## src/rtl/period_meter_pkg.sv

```systemverilog
// Shared types and constants for the period meter.
// The state encoding and the synchronizer depth live here so that the top
// and the optional synchronizer agree on them.
package period_meter_pkg;

  // Measurement state: waiting for the first edge, or counting since the last.
  typedef enum logic {
    IDLE    = 1'b0,
    MEASURE = 1'b1
  } state_e;

  // Number of flops in the optional PULSE_IN synchronizer.
  localparam int SYNC_DEPTH = 2;

endpackage

```

## src/rtl/pulse_sync.sv

```systemverilog
// Multi-flop synchronizer for PULSE_IN. Used by period_meter only when
// PERIOD_METER_SYNC_EN is defined. Every stage clears to 0 on CLEAR so that
// a high input after reset is seen as a fresh rising edge downstream.
module pulse_sync
  import period_meter_pkg::*;
#(
  parameter int DEPTH = SYNC_DEPTH
) (
  input  logic CLOCK,
  input  logic CLEAR,
  input  logic D,
  output logic Q
);

  genvar gi;
  generate
    for (gi = 0; gi < DEPTH; gi++) begin : g_stage
      logic stage_q;
      logic stage_d;

      if (gi == 0) begin : g_first
        assign stage_d = D;
      end else begin : g_chain
        assign stage_d = g_stage[gi-1].stage_q;
      end

      // One synchronizer stage; cleared together with the rest of the block.
      always_ff @(posedge CLOCK) begin
        if (CLEAR) begin
          stage_q <= 1'b0;
        end else begin
          stage_q <= stage_d;
        end
      end
    end
  endgenerate

  assign Q = g_stage[DEPTH-1].stage_q;

endmodule

```

## src/rtl/period_meter.sv

```systemverilog
// Period meter: counts CLOCK cycles between successive rising edges of
// PULSE_IN and publishes the interval on PERIOD with a one-cycle VALID.
// An interval longer than 2**N-1 cycles sets the sticky OVERFLOW flag and
// drops back to IDLE to wait for a new first edge.
// Optional build macro: PERIOD_METER_SYNC_EN inserts a 2-flop synchronizer
// (pulse_sync) on PULSE_IN; without it PULSE_IN is assumed synchronous.
module period_meter
  import period_meter_pkg::*;
#(
  parameter int N = 23
) (
  input  logic         CLOCK,
  input  logic         CLEAR,
  input  logic         PULSE_IN,
  output logic [N-1:0] PERIOD,
  output logic         VALID,
  output logic         OVERFLOW,
  output logic         BUSY
);

  localparam logic [N-1:0] COUNT_MAX = '1;
  localparam logic [N-1:0] COUNT_ONE = N'(1);

  logic pulse_s;

`ifdef PERIOD_METER_SYNC_EN
  pulse_sync #(
    .DEPTH(SYNC_DEPTH)
  ) u_pulse_sync (
    .CLOCK(CLOCK),
    .CLEAR(CLEAR),
    .D    (PULSE_IN),
    .Q    (pulse_s)
  );
`else
  assign pulse_s = PULSE_IN;
`endif

  state_e       state_q,    state_d;
  logic [N-1:0] count_q,    count_d;
  logic [N-1:0] period_q,   period_d;
  logic         valid_q,    valid_d;
  logic         overflow_q, overflow_d;
  logic         prev_q;
  logic         edge_det;

  // A held-high input produces a single edge because prev_q follows it.
  assign edge_det = pulse_s & ~prev_q;

  // Next-state and datapath decisions; an edge always beats the overflow check.
  always_comb begin
    state_d    = state_q;
    count_d    = count_q;
    period_d   = period_q;
    valid_d    = 1'b0;
    overflow_d = overflow_q;

    unique case (state_q)
      IDLE: begin
        if (edge_det) begin
          count_d = COUNT_ONE;
          state_d = MEASURE;
        end
      end
      MEASURE: begin
        if (edge_det) begin
          period_d   = count_q;
          valid_d    = 1'b1;
          overflow_d = 1'b0;
          count_d    = COUNT_ONE;
        end else if (count_q == COUNT_MAX) begin
          // Saturated without an edge: give up on this interval instead of wrapping.
          overflow_d = 1'b1;
          count_d    = '0;
          state_d    = IDLE;
        end else begin
          count_d = count_q + COUNT_ONE;
        end
      end
      default: begin
        state_d = IDLE;
      end
    endcase
  end

  // State and datapath registers; CLEAR overrides any event in the same cycle.
  always_ff @(posedge CLOCK) begin
    if (CLEAR) begin
      state_q    <= IDLE;
      count_q    <= '0;
      period_q   <= '0;
      valid_q    <= 1'b0;
      overflow_q <= 1'b0;
      prev_q     <= 1'b0;
    end else begin
      state_q    <= state_d;
      count_q    <= count_d;
      period_q   <= period_d;
      valid_q    <= valid_d;
      overflow_q <= overflow_d;
      prev_q     <= pulse_s;
    end
  end

  assign PERIOD   = period_q;
  assign VALID    = valid_q;
  assign OVERFLOW = overflow_q;
  assign BUSY     = (state_q == MEASURE);

endmodule

```

## config.mk

```make
export PLATFORM = asap7
export DESIGN_NAME = period_meter
export DESIGN_NICKNAME = d
export VERILOG_FILES = /design/src/rtl/period_meter_pkg.sv /design/src/rtl/pulse_sync.sv /design/src/rtl/period_meter.sv
export SDC_FILE = /design/constraint.sdc
export NUM_CORES = 1
export LEC_CHECK = 0
export ABC_CLOCK_PERIOD_IN_PS = 290
export BUFFER_PORTS_ARGS = -buffer_cell BUFx2_ASAP7_75t_R
export CAP_MARGIN = 20
export CORE_ASPECT_RATIO = 2
export CORE_UTILIZATION = 36
export CORNER = BC
export DETAILED_ROUTE_END_ITERATION = 12
export SLEW_MARGIN = 5
export SYNTH_ARGS = -nofsm -noshare
export SYNTH_HDL_FRONTEND = slang
export SYNTH_HIERARCHICAL = 1
export SYNTH_MINIMUM_KEEP_SIZE = 0
export SYNTH_SLANG_ARGS = --single-unit
```

## constraint.sdc

```tcl
# times in ps, capacitances in fF
create_clock -name CLOCK -period 290 [get_ports CLOCK]
set_input_delay 43.5 -clock CLOCK [delete_from_list [all_inputs] [get_ports CLOCK]]
set_output_delay 43.5 -clock CLOCK [all_outputs]
set_load 5 [all_outputs]
```

## asap7_excerpts/config.mk

```make
# Excerpt of asap7/config.mk
# The design's config.mk overrides what is set with ?=.
export DONT_USE_CELLS          = *x1p*_ASAP7* *xp*_ASAP7*
export DONT_USE_CELLS          += SDF* ICG*
export PLACE_DENSITY ?= 0.60
export MIN_ROUTING_LAYER       ?= M2
export MIN_CLK_ROUTING_LAYER   ?= M4
export MAX_ROUTING_LAYER       ?= M7
```

## asap7_excerpts/tech.lef

```lef
# Excerpt of asap7/lef/asap7_tech_1x_201209.lef
LAYER M2
  TYPE ROUTING ;
  DIRECTION HORIZONTAL ;
  WIDTH 0.018 ;
  PITCH 0.045 0.036 ;
END M2
LAYER M3
  TYPE ROUTING ;
  DIRECTION VERTICAL ;
  PITCH 0.036 ;
  WIDTH 0.018 ;
END M3
LAYER M4
  TYPE ROUTING ;
  DIRECTION HORIZONTAL ;
  PITCH 0.048 ;
  WIDTH 0.024 ;
END M4
LAYER M5
  TYPE ROUTING ;
  DIRECTION VERTICAL ;
  PITCH 0.048 ;
  WIDTH 0.024 ;
END M5
LAYER M6
  TYPE ROUTING ;
  DIRECTION HORIZONTAL ;
  PITCH 0.064 ;
  WIDTH 0.032 ;
END M6
LAYER M7
  TYPE ROUTING ;
  DIRECTION VERTICAL ;
  PITCH 0.064 ;
  WIDTH 0.032 ;
  TYPE ROUTING ;
  DIRECTION VERTICAL ;
END M7
# Excerpt of asap7/lef/asap7sc7p5t_28_R_1x_220121a.lef
SITE asap7sc7p5t
  CLASS CORE ;
  SIZE 0.054 BY 0.270 ;
END asap7sc7p5t
```

## asap7_excerpts/setRC.tcl

```tcl
# Excerpt of asap7/setRC.tcl
# Resistance in kohm and capacitance in fF, per um of wire. Final timing uses extracted values instead.
set_layer_rc -layer M2 -resistance 4.62311E-02 -capacitance 1.84542E-01
set_layer_rc -layer M3 -resistance 3.63251E-02 -capacitance 1.53955E-01
set_layer_rc -layer M4 -resistance 2.03083E-02 -capacitance 1.89434E-01
set_layer_rc -layer M5 -resistance 1.93005E-02 -capacitance 1.71593E-01
set_layer_rc -layer M6 -resistance 1.18619E-02 -capacitance 1.76146E-01
set_layer_rc -layer M7 -resistance 1.25311E-02 -capacitance 1.47030E-01
set_wire_rc -signal -resistance 3.23151E-02 -capacitance 1.73323E-01
set_wire_rc -clock -resistance 5.13971E-02 -capacitance 1.44549E-01
```

## asap7_excerpts/cells.lib

```liberty
/* Parts of the Liberty data used for synthesis and timing (excerpt, values as in the source).
   Cells: for some kinds of gate, the type with the most instances after synthesis of the first run.
   It also covers part of the worst setup path after synthesis of the first run. Some of that path's
   arcs have their delay table, with only the index points near the path's slews and loads. All
   files have the units and conditions of the first. Everything else is left out. */
/* asap7/lib/NLDM/asap7sc7p5t_INVBUF_RVT_FF_nldm_220122.lib.gz */
library (asap7sc7p5t_INVBUF_RVT_FF_nldm_211120) {
  delay_model : table_lookup;
  capacitive_load_unit (1,ff);
  leakage_power_unit : "1pW";
  time_unit : "1ps";
  voltage_unit : "1V";
  nom_temperature : 0;
  nom_voltage : 0.77;
  operating_conditions (PVT_0P77V_0C) {
    process : 1;
    temperature : 0;
    voltage : 0.77;
  }
  cell (INVx1_ASAP7_75t_R) {
    area : 0.04374;
    leakage_power () {
      value : 32.6162;
    }
    pin (Y) {
      direction : output;
      function : "!A";
    }
    pin (A) {
      direction : input;
      capacitance : 0.683716;
    }
  }
}
/* asap7/lib/NLDM/asap7sc7p5t_OA_RVT_FF_nldm_211120.lib.gz */
library (asap7sc7p5t_OA_RVT_FF_nldm_211120) {
  cell (OAI22x1_ASAP7_75t_R) {
    area : 0.1458;
    leakage_power () {
      value : 120.078;
    }
    pin (Y) {
      direction : output;
      function : "(!A1 * !A2) + (!B1 * !B2)";
    }
    pin (A1) {
      direction : input;
      capacitance : 1.19764;
    }
    pin (A2) {
      direction : input;
      capacitance : 1.33519;
    }
    pin (B1) {
      direction : input;
      capacitance : 1.10439;
    }
    pin (B2) {
      direction : input;
      capacitance : 1.24926;
    }
  }
}
/* asap7/lib/NLDM/asap7sc7p5t_SIMPLE_RVT_FF_nldm_211120.lib.gz */
library (asap7sc7p5t_SIMPLE_RVT_FF_nldm_250407) {
  lu_table_template (delay_template_7x7) {
    variable_1 : input_net_transition;
    variable_2 : total_output_net_capacitance;
  }
  cell (AND2x2_ASAP7_75t_R) {
    area : 0.08748;
    cell_leakage_power : 91.3895;
    leakage_power () {
      value : 91.3895;
    }
    pin (Y) {
      direction : output;
      function : "(A * B)";
      timing () {
        related_pin : "B";
        timing_sense : positive_unate;
        timing_type : combinational;
        cell_rise (delay_template_7x7) {
          index_1 ("5, 10");
          index_2 ("1.44, 2.88");
          values ( \
            "14.5526, 17.064", \
            "16.0074, 18.5079" \
          );
        }
      }
    }
    pin (A) {
      direction : input;
      capacitance : 0.565527;
    }
    pin (B) {
      direction : input;
      capacitance : 0.577011;
    }
  }
  cell (OR3x1_ASAP7_75t_R) {
    area : 0.08748;
    cell_leakage_power : 72.8067;
    leakage_power () {
      value : 72.8067;
    }
    pin (Y) {
      direction : output;
      function : "(A) + (B) + (C)";
    }
    pin (A) {
      direction : input;
      capacitance : 0.653695;
    }
    pin (B) {
      direction : input;
      capacitance : 0.613187;
    }
    pin (C) {
      direction : input;
      capacitance : 0.646268;
    }
  }
  cell (OR4x1_ASAP7_75t_R) {
    area : 0.10206;
    pin (Y) {
      direction : output;
      function : "(A) + (B) + (C) + (D)";
      timing () {
        related_pin : "C";
        timing_sense : positive_unate;
        timing_type : combinational;
        cell_fall (delay_template_7x7) {
          index_1 ("10, 20, 40");
          index_2 ("0.72, 1.44, 2.88, 5.76, 11.52");
          values ( \
            "25.9044, 28.7735, 33.4832, 41.4054, 55.5268", \
            "27.6714, 30.5369, 35.2469, 43.1719, 57.2928", \
            "30.6466, 33.6204, 38.3894, 46.3987, 60.5524" \
          );
        }
      }
    }
    pin (A) {
      direction : input;
      capacitance : 0.65693;
    }
    pin (B) {
      direction : input;
      capacitance : 0.613645;
    }
    pin (C) {
      direction : input;
      capacitance : 0.612334;
    }
    pin (D) {
      direction : input;
      capacitance : 0.630443;
    }
  }
  cell (XOR2x2_ASAP7_75t_R) {
    area : 0.16038;
    pin (Y) {
      direction : output;
      function : "(A * !B) + (!A * B)";
      timing () {
        related_pin : "B";
        timing_sense : non_unate;
        timing_type : combinational;
        cell_rise (delay_template_7x7) {
          index_1 ("10, 20, 40");
          index_2 ("1.44, 2.88");
          values ( \
            "25.3921, 28.0178", \
            "28.3523, 30.9757", \
            "32.7811, 35.3928" \
          );
        }
      }
    }
    pin (A) {
      direction : input;
      capacitance : 0.995826;
    }
    pin (B) {
      direction : input;
      capacitance : 1.08174;
    }
  }
}
/* asap7/lib/NLDM/asap7sc7p5t_SEQ_RVT_FF_nldm_220123.lib */
library (asap7sc7p5t_SEQ_RVT_FF_nldm_220123) {
  lu_table_template (delay_template_7x7) {
    variable_1 : input_net_transition;
    variable_2 : total_output_net_capacitance;
  }
  cell (DFFHQNx1_ASAP7_75t_R) {
    area : 0.2916;
    leakage_power () {
      value : 150.698;
    }
    pin (QN) {
      direction : output;
      function : "IQN";
      timing () {
        related_pin : "CLK";
        timing_sense : non_unate;
        timing_type : rising_edge;
        cell_fall (delay_template_7x7) {
          index_1 ("5, 10");
          index_2 ("2.88, 5.76");
          values ( \
            "41.5655, 50.4255", \
            "43.095, 51.954" \
          );
        }
      }
    }
    pin (CLK) {
      direction : input;
      capacitance : 0.52201;
    }
    pin (D) {
      direction : input;
      capacitance : 0.62135;
    }
    ff (IQN,IQNN) {
      clocked_on : "CLK";
      next_state : "!D";
    }
  }
}
```

==> Word level (Yosys, flattened, before mapping) <==
Index checks and enable logic that the tools add are counted.
{ "totals": {"register_bits": 50, "output_inout_bits": 26, "word_cells": 26} }
{ "op_classes": {"add_sub_neg": 1, "eq_ne": 2, "mux": 10, "n_bitwise": 3, "n_reduce_logical": 4} }
{ "ops": {"columns": ["op", "count"], "rows": [
  ["$mux W23", 3],
  ["$pmux W23 S2", 1],
  ["$add A23 B1 Y23 const B", 1],
  ["$eq A23 B23 Y1 const B", 1],
  ["$mux W1", 5],
  ["$reduce_and A2 Y1", 2],
  ["$ne A2 B2 Y1 const B", 1],
  ["$not A1 Y1", 2],
  ["$pmux W1 S2", 1],
  ["$reduce_bool A2 Y1", 1],
  ["$reduce_or A2 Y1", 1],
  ["$and A1 B1 Y1", 1]
]} }

==> Longest topological paths before layout <==
Gate-level depths: netlist of the first run.
{ "logic_depth": {"ltp_word": 4, "ltp_mapped": 8, "ltp_nobuf": 5} }

==> Worst setup path before layout of the first run <==
Ideal clock, no wire load.
{ "synth_timing": {"path_type": "register to register", "startpoint": "reg count_q[2]", "endpoint": "reg count_q[21]", "arrival_ps": 194.4, "t_required_ps": 275.0, "path_slack_ps": 80.5, "path_stages_with_launch": 6, "n_path_buf": 0, "synth_period_minus_slack_ps": 209.5, "cell_sequence": "DFFHQNx1 > OR5x1 > OR4x1 > OR4x1 > XOR2x2 > AND2x2"} }
{ "synth_between": {"elab_chain_cells": 4} }
{ "synth_lines": {"columns": ["item", "line_no", "text"], "rows": [
  ["start, declared", "period_meter.sv:40", "logic [N-1:0] count_q, count_d;"],
  ["start signal, assigned", "period_meter.sv:97", "count_q <= count_d;"],
  ["$add A23 B1 Y23 or $eq A23 B23 Y1 (tied branches)", "period_meter.sv:77, period_meter.sv:71", null],
  ["$mux W23 (*)", "period_meter.sv:71", "end else if (count_q == COUNT_MAX) begin"],
  ["$mux W23 (*)", "period_meter.sv:66", "if (edge_det) begin"],
  ["$pmux W23 S2 (*)", "period_meter.sv:58", "unique case (state_q)"]
]} }
Mark *: on every way between the ends. The rest lies on a longest branch, timed or not.
A chain may end at the register's enable or synchronous reset.

==> Worst setup path in the final report of the first run <==
{ "layout_timing": {"startpoint": "reg count_q[0]", "endpoint": "reg count_q[11]"} }
Same word-level chain as after synthesis.

==> Cells and area after synthesis of the first run, for the excerpt's cell types <==
{ "synth_cell_usage": {"columns": ["cell", "count", "area_um2"], "rows": [
  ["DFFHQNx1", 50, 14.580],
  ["INVx1", 37, 1.618],
  ["OAI22x1", 24, 3.499],
  ["OR3x1", 15, 1.312],
  ["OR4x1", 11, 1.123],
  ["AND2x2", 10, 0.875],
  ["XOR2x2", 6, 0.962],
  ["types not in the excerpt (18)", 76, 7.640],
  ["total", 229, 31.609]
]} }

==> Worst setup path after synthesis of the first run, arc by arc <==
Ideal clock, no wire load.
{ "synth_path_start": {"path_type": "register to register", "launch_clk_at_ps": 0.0} }
{ "synth_path_arcs": {"columns": ["cell", "pins", "edge_in_out", "input_transition_ps", "fanout", "output_load_fF", "arc_delay_ps", "out_arrival_ps"], "rows": [
  ["DFFHQNx1", "CLK to QN", "rise to fall", 0.0, 6, 5.07, 46.8, 46.8],
  ["OR5x1", "C to Y", "fall to fall", 35.0, 3, 1.87, 39.7, 86.5],
  ["OR4x1", "C to Y", "fall to fall", 17.8, 5, 4.57, 39.5, 126.0],
  ["OR4x1", "C to Y", "fall to fall", 28.7, 1, 1.08, 30.4, 156.4],
  ["XOR2x2", "B to Y", "fall to rise", 12.1, 1, 0.58, 24.4, 180.8],
  ["AND2x2", "B to Y", "rise to rise", 6.7, 1, 0.62, 13.6, 194.4]
]} }
{ "synth_capture": {"arrival_ps": 194.4, "t_required_ps": 275.0, "path_slack_ps": 80.5} }

==> flow_metrics.tcl, run 1 <==
set metrics [dict create \
    synthTopCellsByArea "DFFHQNx1, OAI22x1, INVx1" \
    die-area_um2 132 \
    crit_chain "OR5x1 -> OR3x1 -> OA21x2 -> AO21x1 -> AO32x1" \
    maxCapViolCount 0 \
    ant_nets 0 \
    yosysTopAreaCellShare_pct 46.1 \
    final_util_pct 42.5 \
    cts_tree "built" \
    end_kind "register" \
    synth_fp_nets 232 \
    grt_usage_pct 5.44 \
    use_m4_pct 1.76 \
    wl_um 556 \
    critPathLaunchType "register" \
    slew_headroom_pct 72.5 \
    p_total_mw 0.433 \
    rsz0062_at_grt "false" \
    p_sw_mw 0.109 \
    swShare_pct 25.2 \
    grt_pass1_wl_um 897 \
    drt-m2-wl_um 188 \
    first_pass_iters 2 \
    synth_cell_type_count 25 \
    port_buffers 28 \
    clockBufferDepth 2 \
    busiest_layer "M3" \
    cp.required_ps 334 \
    ctsResizeCount 0 \
    cts_buffers 5 \
    setup_viol 0 \
    worst_slack_ps 67.7 \
    finalMaxSlewViolations 0 \
    wl_m3_um 318 \
    drive_above_1_share_pct 28.0 \
    final_nets 256 \
    grt_use_m2_pct 8.97 \
    gp_congestion 0.517 \
    fin_crit_ps 222 \
    cts_root_buf "BUFx4" \
    vdd_drop_max_uv 2170 \
    synth_area_leader_cell "DFFHQNx1" \
    ys_warn_count 32 \
    fin_crit_sh_pct 76.7 \
    yosys-top-cells-count "DFFHQNx1, INVx1, OAI22x1" \
    synthMostInstantiatedCell "DFFHQNx1" \
    insertion_delay_ps 44 \
    worst_pin_slew_ps 87.9 \
    routedWlPerCell_um 1.59 \
    synthArstFlopShare_pct 0 \
    synth_area_um2 31.6 \
    drtIter0Drc 13 \
    avgViaCountPerCell 5.61 \
    syn2layout_area_growth_pct 14.8 \
    clock_power_share_pct 32.3 \
    drc 0 \
    die_x_um 8.63 \
    synthCells 229 \
    dpl.hpwl_um 437 \
    grt_max_degree 17 \
    grt_pass1_vias 1934 \
    comb_power_share_pct 6.7 \
    die_height_um 15.3 \
    place_ws_ps 66.6 \
    synth-seq-area-share_pct 46.1 \
    finalHoldViolations 0 \
    leakagePower_nw 19.9 \
    crit_path_max_incr_delay_ps 60 \
    initial_core_util_pct 37.0 \
    clk_pin_slew_ps 22 \
    max_freq_ghz 4.50 \
    coreArea_um2 85.4 \
    crit_fanout 12 \
    finalClockSkew_ps 3.48 \
    p_per_area_nw_per_um2 11900 \
    synth-main-ff-cell "DFFHQNx1" \
    p_int_mw 0.324 \
    pwr-share-seq_pct 61.0 \
    use_m3_pct 13.0 \
    crit_arrival_ps 266 \
    hp-class "in -> reg" \
    gr-total-overflow 0 \
    crit_slowest_cell "DFFHQNx1" \
    fp-row-count 48 \
    synth_seq_cells 50 \
    cts_hold_buf 0 \
    hold_ws_ps 12.6 \
    setup_tns_ps 0 \
    cts_setup_buffers 0 \
    antenna_cells 0 \
    vias 1963 \
    status "complete, no violations" \
    cts.sink_count 50 \
    htree_levels 2 \
    post_synth.cell_area_avg_um2 0.138 \
    num_io_pins 29 \
    dr_wl_m4_um 27 \
    crit_type "reg -> reg" \
]
power groups by stage:
stage | sequential [mW] | clock [mW] | combinational, mW
after detailed placement | 0.274 | 0 | 0.0293
after global placement | 0.274 | 0 | 0.0293
after CTS | 0.264 | 0.143 | 0.0294
after global routing | 0.264 | 0.149 | 0.0304
after floorplan | 0.272 | 0 | 0.0286
final | 0.264 | 0.140 | 0.0290
metrics by stage:
stage                     cells  cell area, µm²
after global placement      342            35.5
after floorplan             229            31.6
after global routing        350            36.3
after CTS                   350            36.3
after detailed placement    342            35.5
final                       350            36.3
layer usage:
layer,part of all wire (%),vias up
M5,4.0,0
M7,0,-
M3,57,54
M2,34,1060
M4,4.9,21
M6,0,0
M1,-,828
logic make-up after synthesis:
group                  share of synthesized area, %
AND/OR/NAND/NOR                                18.5
AO/OA/AOI/OAI                                  22.5
buffers and inverters                          9.36
flip-flops                                     46.1
XOR/XNOR                                       3.55
sequential cells by signal (all words and copies together) (netlist names):
register,count
BUSY,1
OVERFLOW,1
PERIOD,23
VALID,1
count_q,23
prev_q,1
critical path, delay by kind of cell (launching register included):
family	cells	cell delay [ps]
DFF	1	60
and+or+nand+nor	2	82
AOI/OAI and AO/OA	3	77
cell type report:
cell class              instances  area (µm²)
clock buffers                   6       0.627
clock inverters                 2       0.146
fillers                       451        49.1
inverters                      37        1.62
multi-input cells             127        14.1
flip-flops and latches         50        14.6
well taps                      96        2.80
repair buffers                 32        2.45
final timing paths:
check / depth (start not counted) / to / slack, ps / startpoint
hold / removal: 2 / prev_q / 13 / PULSE_IN
setup / recovery: 5 / count_q[11] / 68 / count_q[0]
hold reg to reg: 1 / PERIOD[22] / 36 / PERIOD[22]
setup reg to reg: 5 / count_q[11] / 68 / count_q[0]
cells in the final DEF (no fill, tap or decap), drive strengths merged, types with 4 or more instances in the layout:
cell,n
DFFHQN,50
INV,39
BUF,38
OAI22,24
OR3,15
OR4,11
AND2,10
AO21,9
AND3,8
OR2,6
NOR2,6
XOR2,6
NAND2,5
OAI21,5
OA21,5
AOI21,4
(Power assumes the default switching activity.)
==> run 2, diff against run 1 <==
--- a/config.mk
+++ b/config.mk
@@ -5,7 +5,7 @@
 export SDC_FILE = /design/constraint.sdc
 export NUM_CORES = 1
 export LEC_CHECK = 0
-export ABC_CLOCK_PERIOD_IN_PS = 290
+export ABC_CLOCK_PERIOD_IN_PS = 200
 export BUFFER_PORTS_ARGS = -buffer_cell BUFx2_ASAP7_75t_R
 export CAP_MARGIN = 20
 export CORE_ASPECT_RATIO = 2
==> constraint.sdc (replaced) <==
# times in ps, capacitances in fF
create_clock -name CLOCK -period 200 [get_ports CLOCK]
set_input_delay 30 -clock CLOCK [delete_from_list [all_inputs] [get_ports CLOCK]]
set_output_delay 30 -clock CLOCK [all_outputs]
set_load 5 [all_outputs]
==> run 2 against run 1 <==
- core utilization grew 3.5 points
- clock power up 54%
- via count up 8.9%
- critical path type unchanged
- hold slack got worse by 5.6 ps
- final cell count grew 9.1%
- combinational power rose by 71%
- sequential share of layout area down 3.0 points
- first-iteration DRC count rose to 3.0 times the previous value
- clock-buffer cell count is 2 higher
==> flow_metrics.tcl, run 2 (synthesis gave the netlist of run 1 again) <==
set metrics [dict create \
    status "complete, no violations" \
    end_kind "register" \
    fin_crit_sh_pct 97.9 \
    grt_pass1_vias 1977 \
    clock_power_share_pct 33.4 \
    r2r-start "count_q[2]" \
    crit_path_max_incr_delay_ps 45 \
    fp-row-count 48 \
    p_sw_mw 0.152 \
    reg2reg_depth 6 \
    port_buffers 28 \
    final_cell_area_um2 39.3 \
    critPathLaunchType "register" \
    setup_viol 0 \
    cp.required_ps 234 \
    crit_slowest_cell "DFFHQNx2" \
    swShare_pct 23.7 \
    drc 0 \
    worst_pin_slew_ps 59.1 \
    finalClockSkew_ps 2.25 \
    ant_nets 0 \
    crit_chain "OR5x1 -> OR3x1 -> BUFx3 -> OR2x2 -> OR3x1 -> AOI21x1" \
    cts.sink_count 50 \
    crit_start "count_q[2]" \
    p_int_mw 0.491 \
    finalMaxSlewViolations 0 \
    crit_arrival_ps 230 \
    cts_buffers 5 \
    final_common_cell "DFFHQNx1" \
    use_m4_pct 1.67 \
    critPathMostFrequentCell "OR3x1" \
    comb_power_share_pct 7.7 \
    antenna_cells 0 \
    vias 2138 \
    critical_path.top_delay_family "simple AND/OR/NAND/NOR gates" \
    initial_core_util_pct 37.0 \
    path_depth 6 \
    die-area_um2 132 \
    grt_pass1_wl_um 917 \
    syn2layout_area_growth_pct 24.2 \
    maxCapViolCount 0 \
    leakagePower_nw 24.9 \
    worst_slack_ps 4.21 \
    gp_congestion 0.498 \
    rr_endpoint "count_q[13]" \
    mostFrequentLayoutCells "DFFHQNx1, INVx1, BUFx3" \
    clk_pin_slew_ps 20 \
    busiest_layer "M3" \
    use_m3_pct 12.3 \
    hp-class "in -> reg" \
    crit_type "reg -> reg" \
    finalHoldViolations 0 \
    slew_headroom_pct 81.5 \
    dpl.hpwl_um 439 \
    r2r_slack_ps 4 \
    crit_fanout 6 \
    coreArea_um2 85.4 \
    place_ws_ps 1.15 \
    first_pass_iters 2 \
    grt_usage_pct 5.52 \
    clockBufferDepth 2 \
    nFillCells 461 \
    ff_latch_area_um2 14.6 \
    holdPathStages 3 \
    num_io_pins 29 \
    vdd_drop_max_uv 4420 \
    max_freq_ghz 5.11 \
    insertion_delay_ps 43 \
    cts_root_buf "BUFx4" \
    crit_buf_inv 1 \
    grt_max_degree 17 \
    grt_use_m2_pct 10.2 \
    multi_input_area_um2 14.1 \
    gr-total-overflow 0 \
    routedWlPerCell_um 1.48 \
    fin_crit_ps 196 \
    die_height_um 15.3 \
    drive_above_1_share_pct 36.4 \
    hold_ws_ps 7.00 \
    cts_tree "built" \
    drtIter0Drc 39 \
    avgViaCountPerCell 5.60 \
    htree_levels 2 \
    wl_um 567 \
    pwr-share-seq_pct 58.9 \
    p_per_area_nw_per_um2 16400 \
    die_x_um 8.63 \
    endpoint "count_q[13]" \
    rsz0062_at_grt "false" \
    placed_cell_area_um2 38.2 \
    final_nets 288 \
]
## run 2: cell types whose count changed in the layout (fill, tap and decap cells not counted)
cell      before  now
DFFHQNx2       0    1
INVx3          2    0
BUFx2         28   29
DFFHQNx1      50   49
BUFx6f         1    2
BUFx3          3   32
BUFx4f         1    4
## run 2: power groups by stage
stage / sequential (mW) / clock, mW / combinational [mW]
4_1_cts: 0.379 / 0.219 / 0.0497
3_3_place_gp: 0.394 / 0 / 0.0489
3_5_place_dp: 0.394 / 0 / 0.0491
6_report: 0.379 / 0.215 / 0.0496
2_1_floorplan: 0.394 / 0 / 0.0415
5_1_grt: 0.379 / 0.229 / 0.0516
## run 2: what timing repair did
item | CTS | global route
endpoints found under the setup margin | 0 | 1
hold buffers | 1 | 0
gates resized for setup | 0 | 1
endpoints found under the hold margin | 1 | 0
setup buffers | 0 | 1
## run 2: worst min-delay path by stage
stage	startpoint	end
floorplan	PULSE_IN	prev_q
global placement	PERIOD[11]	PERIOD[11]
detailed placement	PERIOD[18]	PERIOD[18]
CTS	CLEAR	count_q[16]
global route	CLEAR	count_q[16]
finish	CLEAR	count_q[16]
## run 2: layout make-up
class,count,share of cell area (%)
clock buffer,8,2.19
inverter,37,4.12
multi-input combinational,127,35.8
sequential,50,37.2
tap,96,7.13
timing repair buffer,64,13.6
## run 2: metrics by stage
step | util [%] | TNS, ps | std cells | power (mW)
finish | 46.0 | 0 | 382 | 0.643
global route | 46.0 | 0 | 382 | 0.660
global placement | 44.8 | 0 | 372 | 0.443
floorplan | - | -10.7 | 229 | 0.436
detailed placement | 44.8 | 0 | 372 | 0.444
CTS | 45.9 | 0 | 381 | 0.648
## run 2: tightest hold or removal path: stages
cell     delay (ps)
BUFx2            11
BUFx3            15
AOI21x1           7
## run 2: metal layers
metal / wire length, µm / share of wire, % / up-vias
M6: 0 / 0 / 0
M1: - / - / 892
M5: 22 / 3.9 / 0
M7: 0 / 0 / -
M4: 29 / 5.1 / 19
M2: 203 / 36 / 1158
M3: 311 / 55 / 69
==> run 3, diff against run 2 <==
--- a/config.mk
+++ b/config.mk
@@ -12,6 +12,7 @@
 export CORE_UTILIZATION = 36
 export CORNER = BC
 export DETAILED_ROUTE_END_ITERATION = 12
+export REMOVE_ABC_BUFFERS = 1
 export SLEW_MARGIN = 5
 export SYNTH_ARGS = -nofsm -noshare
 export SYNTH_HDL_FRONTEND = slang
==> run 3 against run 2 <==
- combinational power is 3% higher
- sequential power barely moved
- clock skew up 0.82 ps
- largest cell class unchanged
==> flow_metrics.tcl, run 3 (synthesis gave the netlist of run 1 again) <==
set metrics [dict create \
    crit_arrival_ps 230 \
    leakagePower_nw 25.4 \
    die-area_um2 132 \
    finalClockSkew_ps 3.07 \
    crit_fanout 6 \
    grt_pass1_wl_um 941 \
    final_util_pct 46.7 \
    final_nets 291 \
    clockBufferDepth 2 \
    cts_root_buf "BUFx4" \
    drc 0 \
    busiest_layer "M3" \
    gp_congestion 0.495 \
    antenna_cells 0 \
    setup_viol 0 \
    reg2reg_depth 6 \
    insertion_delay_ps 44 \
    r2r-start "count_q[1]" \
    crit_type "reg -> reg" \
    use_m4_pct 1.20 \
    worst_pin_slew_ps 56.3 \
    port_buffers 28 \
    gr-total-overflow 0 \
    num_io_pins 29 \
    ant_nets 0 \
    cts_tree "built" \
    crit_start "count_q[1]" \
    endpoint "count_q[7]" \
    drive_above_1_share_pct 36.7 \
    final_cell_area_um2 39.8 \
    p_total_mw 0.727 \
    coreArea_um2 85.4 \
    hp-class "in -> reg" \
    vias 2133 \
    die_height_um 15.3 \
    initial_core_util_pct 37.0 \
    grt_pass1_vias 2096 \
    min_from "PULSE_IN" \
    critPathLaunchType "register" \
    grt_use_m2_pct 9.85 \
    vdd_drop_max_uv 5160 \
    wl_um 571 \
    fin_crit_sh_pct 96.8 \
    r2r_slack_ps 6 \
    rsz0062_at_grt "false" \
    slew_headroom_pct 82.4 \
    first_pass_iters 2 \
    syn2layout_area_growth_pct 26.1 \
    cts_buffers 5 \
    htree_levels 2 \
    cts.sink_count 50 \
    dpl.hpwl_um 448 \
    rr_endpoint "count_q[7]" \
    status "complete, no violations" \
    max_freq_ghz 5.17 \
    cp.required_ps 237 \
    final_common_cell "DFFHQNx1" \
    use_m3_pct 13.1 \
    grt_usage_pct 5.60 \
    fin_crit_ps 194 \
    ctsResizeCount 0 \
    grt_max_degree 19 \
    finalMaxSlewViolations 0 \
    nFillCells 459 \
    placed_cell_area_um2 38.4 \
    routedWlPerCell_um 1.48 \
    avgViaCountPerCell 5.54 \
    fp-row-count 48 \
    end_kind "register" \
    die_x_um 8.63 \
    holdPathStages 3 \
    clk_pin_slew_ps 22 \
    maxCapViolCount 0 \
    p_per_area_nw_per_um2 18200 \
    mostFrequentLayoutCells "DFFHQNx1, INVx1, BUFx3" \
    finalHoldViolations 0 \
    drtIter0Drc 43 \
]
## run 3: final cells by class
class | count | area (µm²) | area share, %
clock buffer | 8 | 1.30 | 3.26
timing repair buffer | 67 | 5.48 | 13.8
tap | 96 | 2.80 | 7.03
multi-input combinational | 127 | 14.1 | 35.3
sequential | 50 | 14.6 | 36.6
inverter | 37 | 1.62 | 4.06
## run 3: routing by layer
layer | vias up | part of all wire [%] | wire length, µm
M1 | 898 | - | -
M4 | 21 | 3.3 | 19
M3 | 50 | 56 | 320
M5 | 0 | 4.4 | 25
M7 | - | 0 | 0
M2 | 1164 | 36 | 205
M6 | 0 | 0 | 0
## run 3: through the flow
step                hold slack [ps]  setup TNS [ps]  std cells  setup slack, ps
floorplan                      24.7           -1053        214            -44.7
global placement               35.0               0        375             4.29
detailed placement             35.4               0        375             2.13
CTS                            10.1               0        385             5.91
global route                   10.8               0        385            0.176
finish                         11.0               0        385             6.39
## run 3: timing repair
item / in CTS / in global routing
hold buffers: 2 / 0
setup buffers: 0 / 0
hold endpoints to repair: 3 / 0
## run 3: worst min-delay path by stage
| stage | endpoint | slack [ps] |
|---|---|---|
| 5_1_grt | prev_q | 11 |
| 6_report | prev_q | 11 |
| 4_1_cts | count_q[22] | 10 |
| 3_5_place_dp | PERIOD[11] | 35 |
| 3_3_place_gp | PERIOD[19] | 35 |
| 2_1_floorplan | count_q[16] | 25 |
## run 3: power breakdown
group / internal [mW] / switching, mW
logic: 0.0191 / 0.0321
registers: 0.377 / 0.00182
clock network: 0.172 / 0.124
## run 3: critical path: stages, from the launching register on
cell and delay (ps):
DFFHQNx1 40, BUFx3 21, OR4x1 37, OR4x1 31, OR2x2 19, XOR2x2 24
AND2x2 14
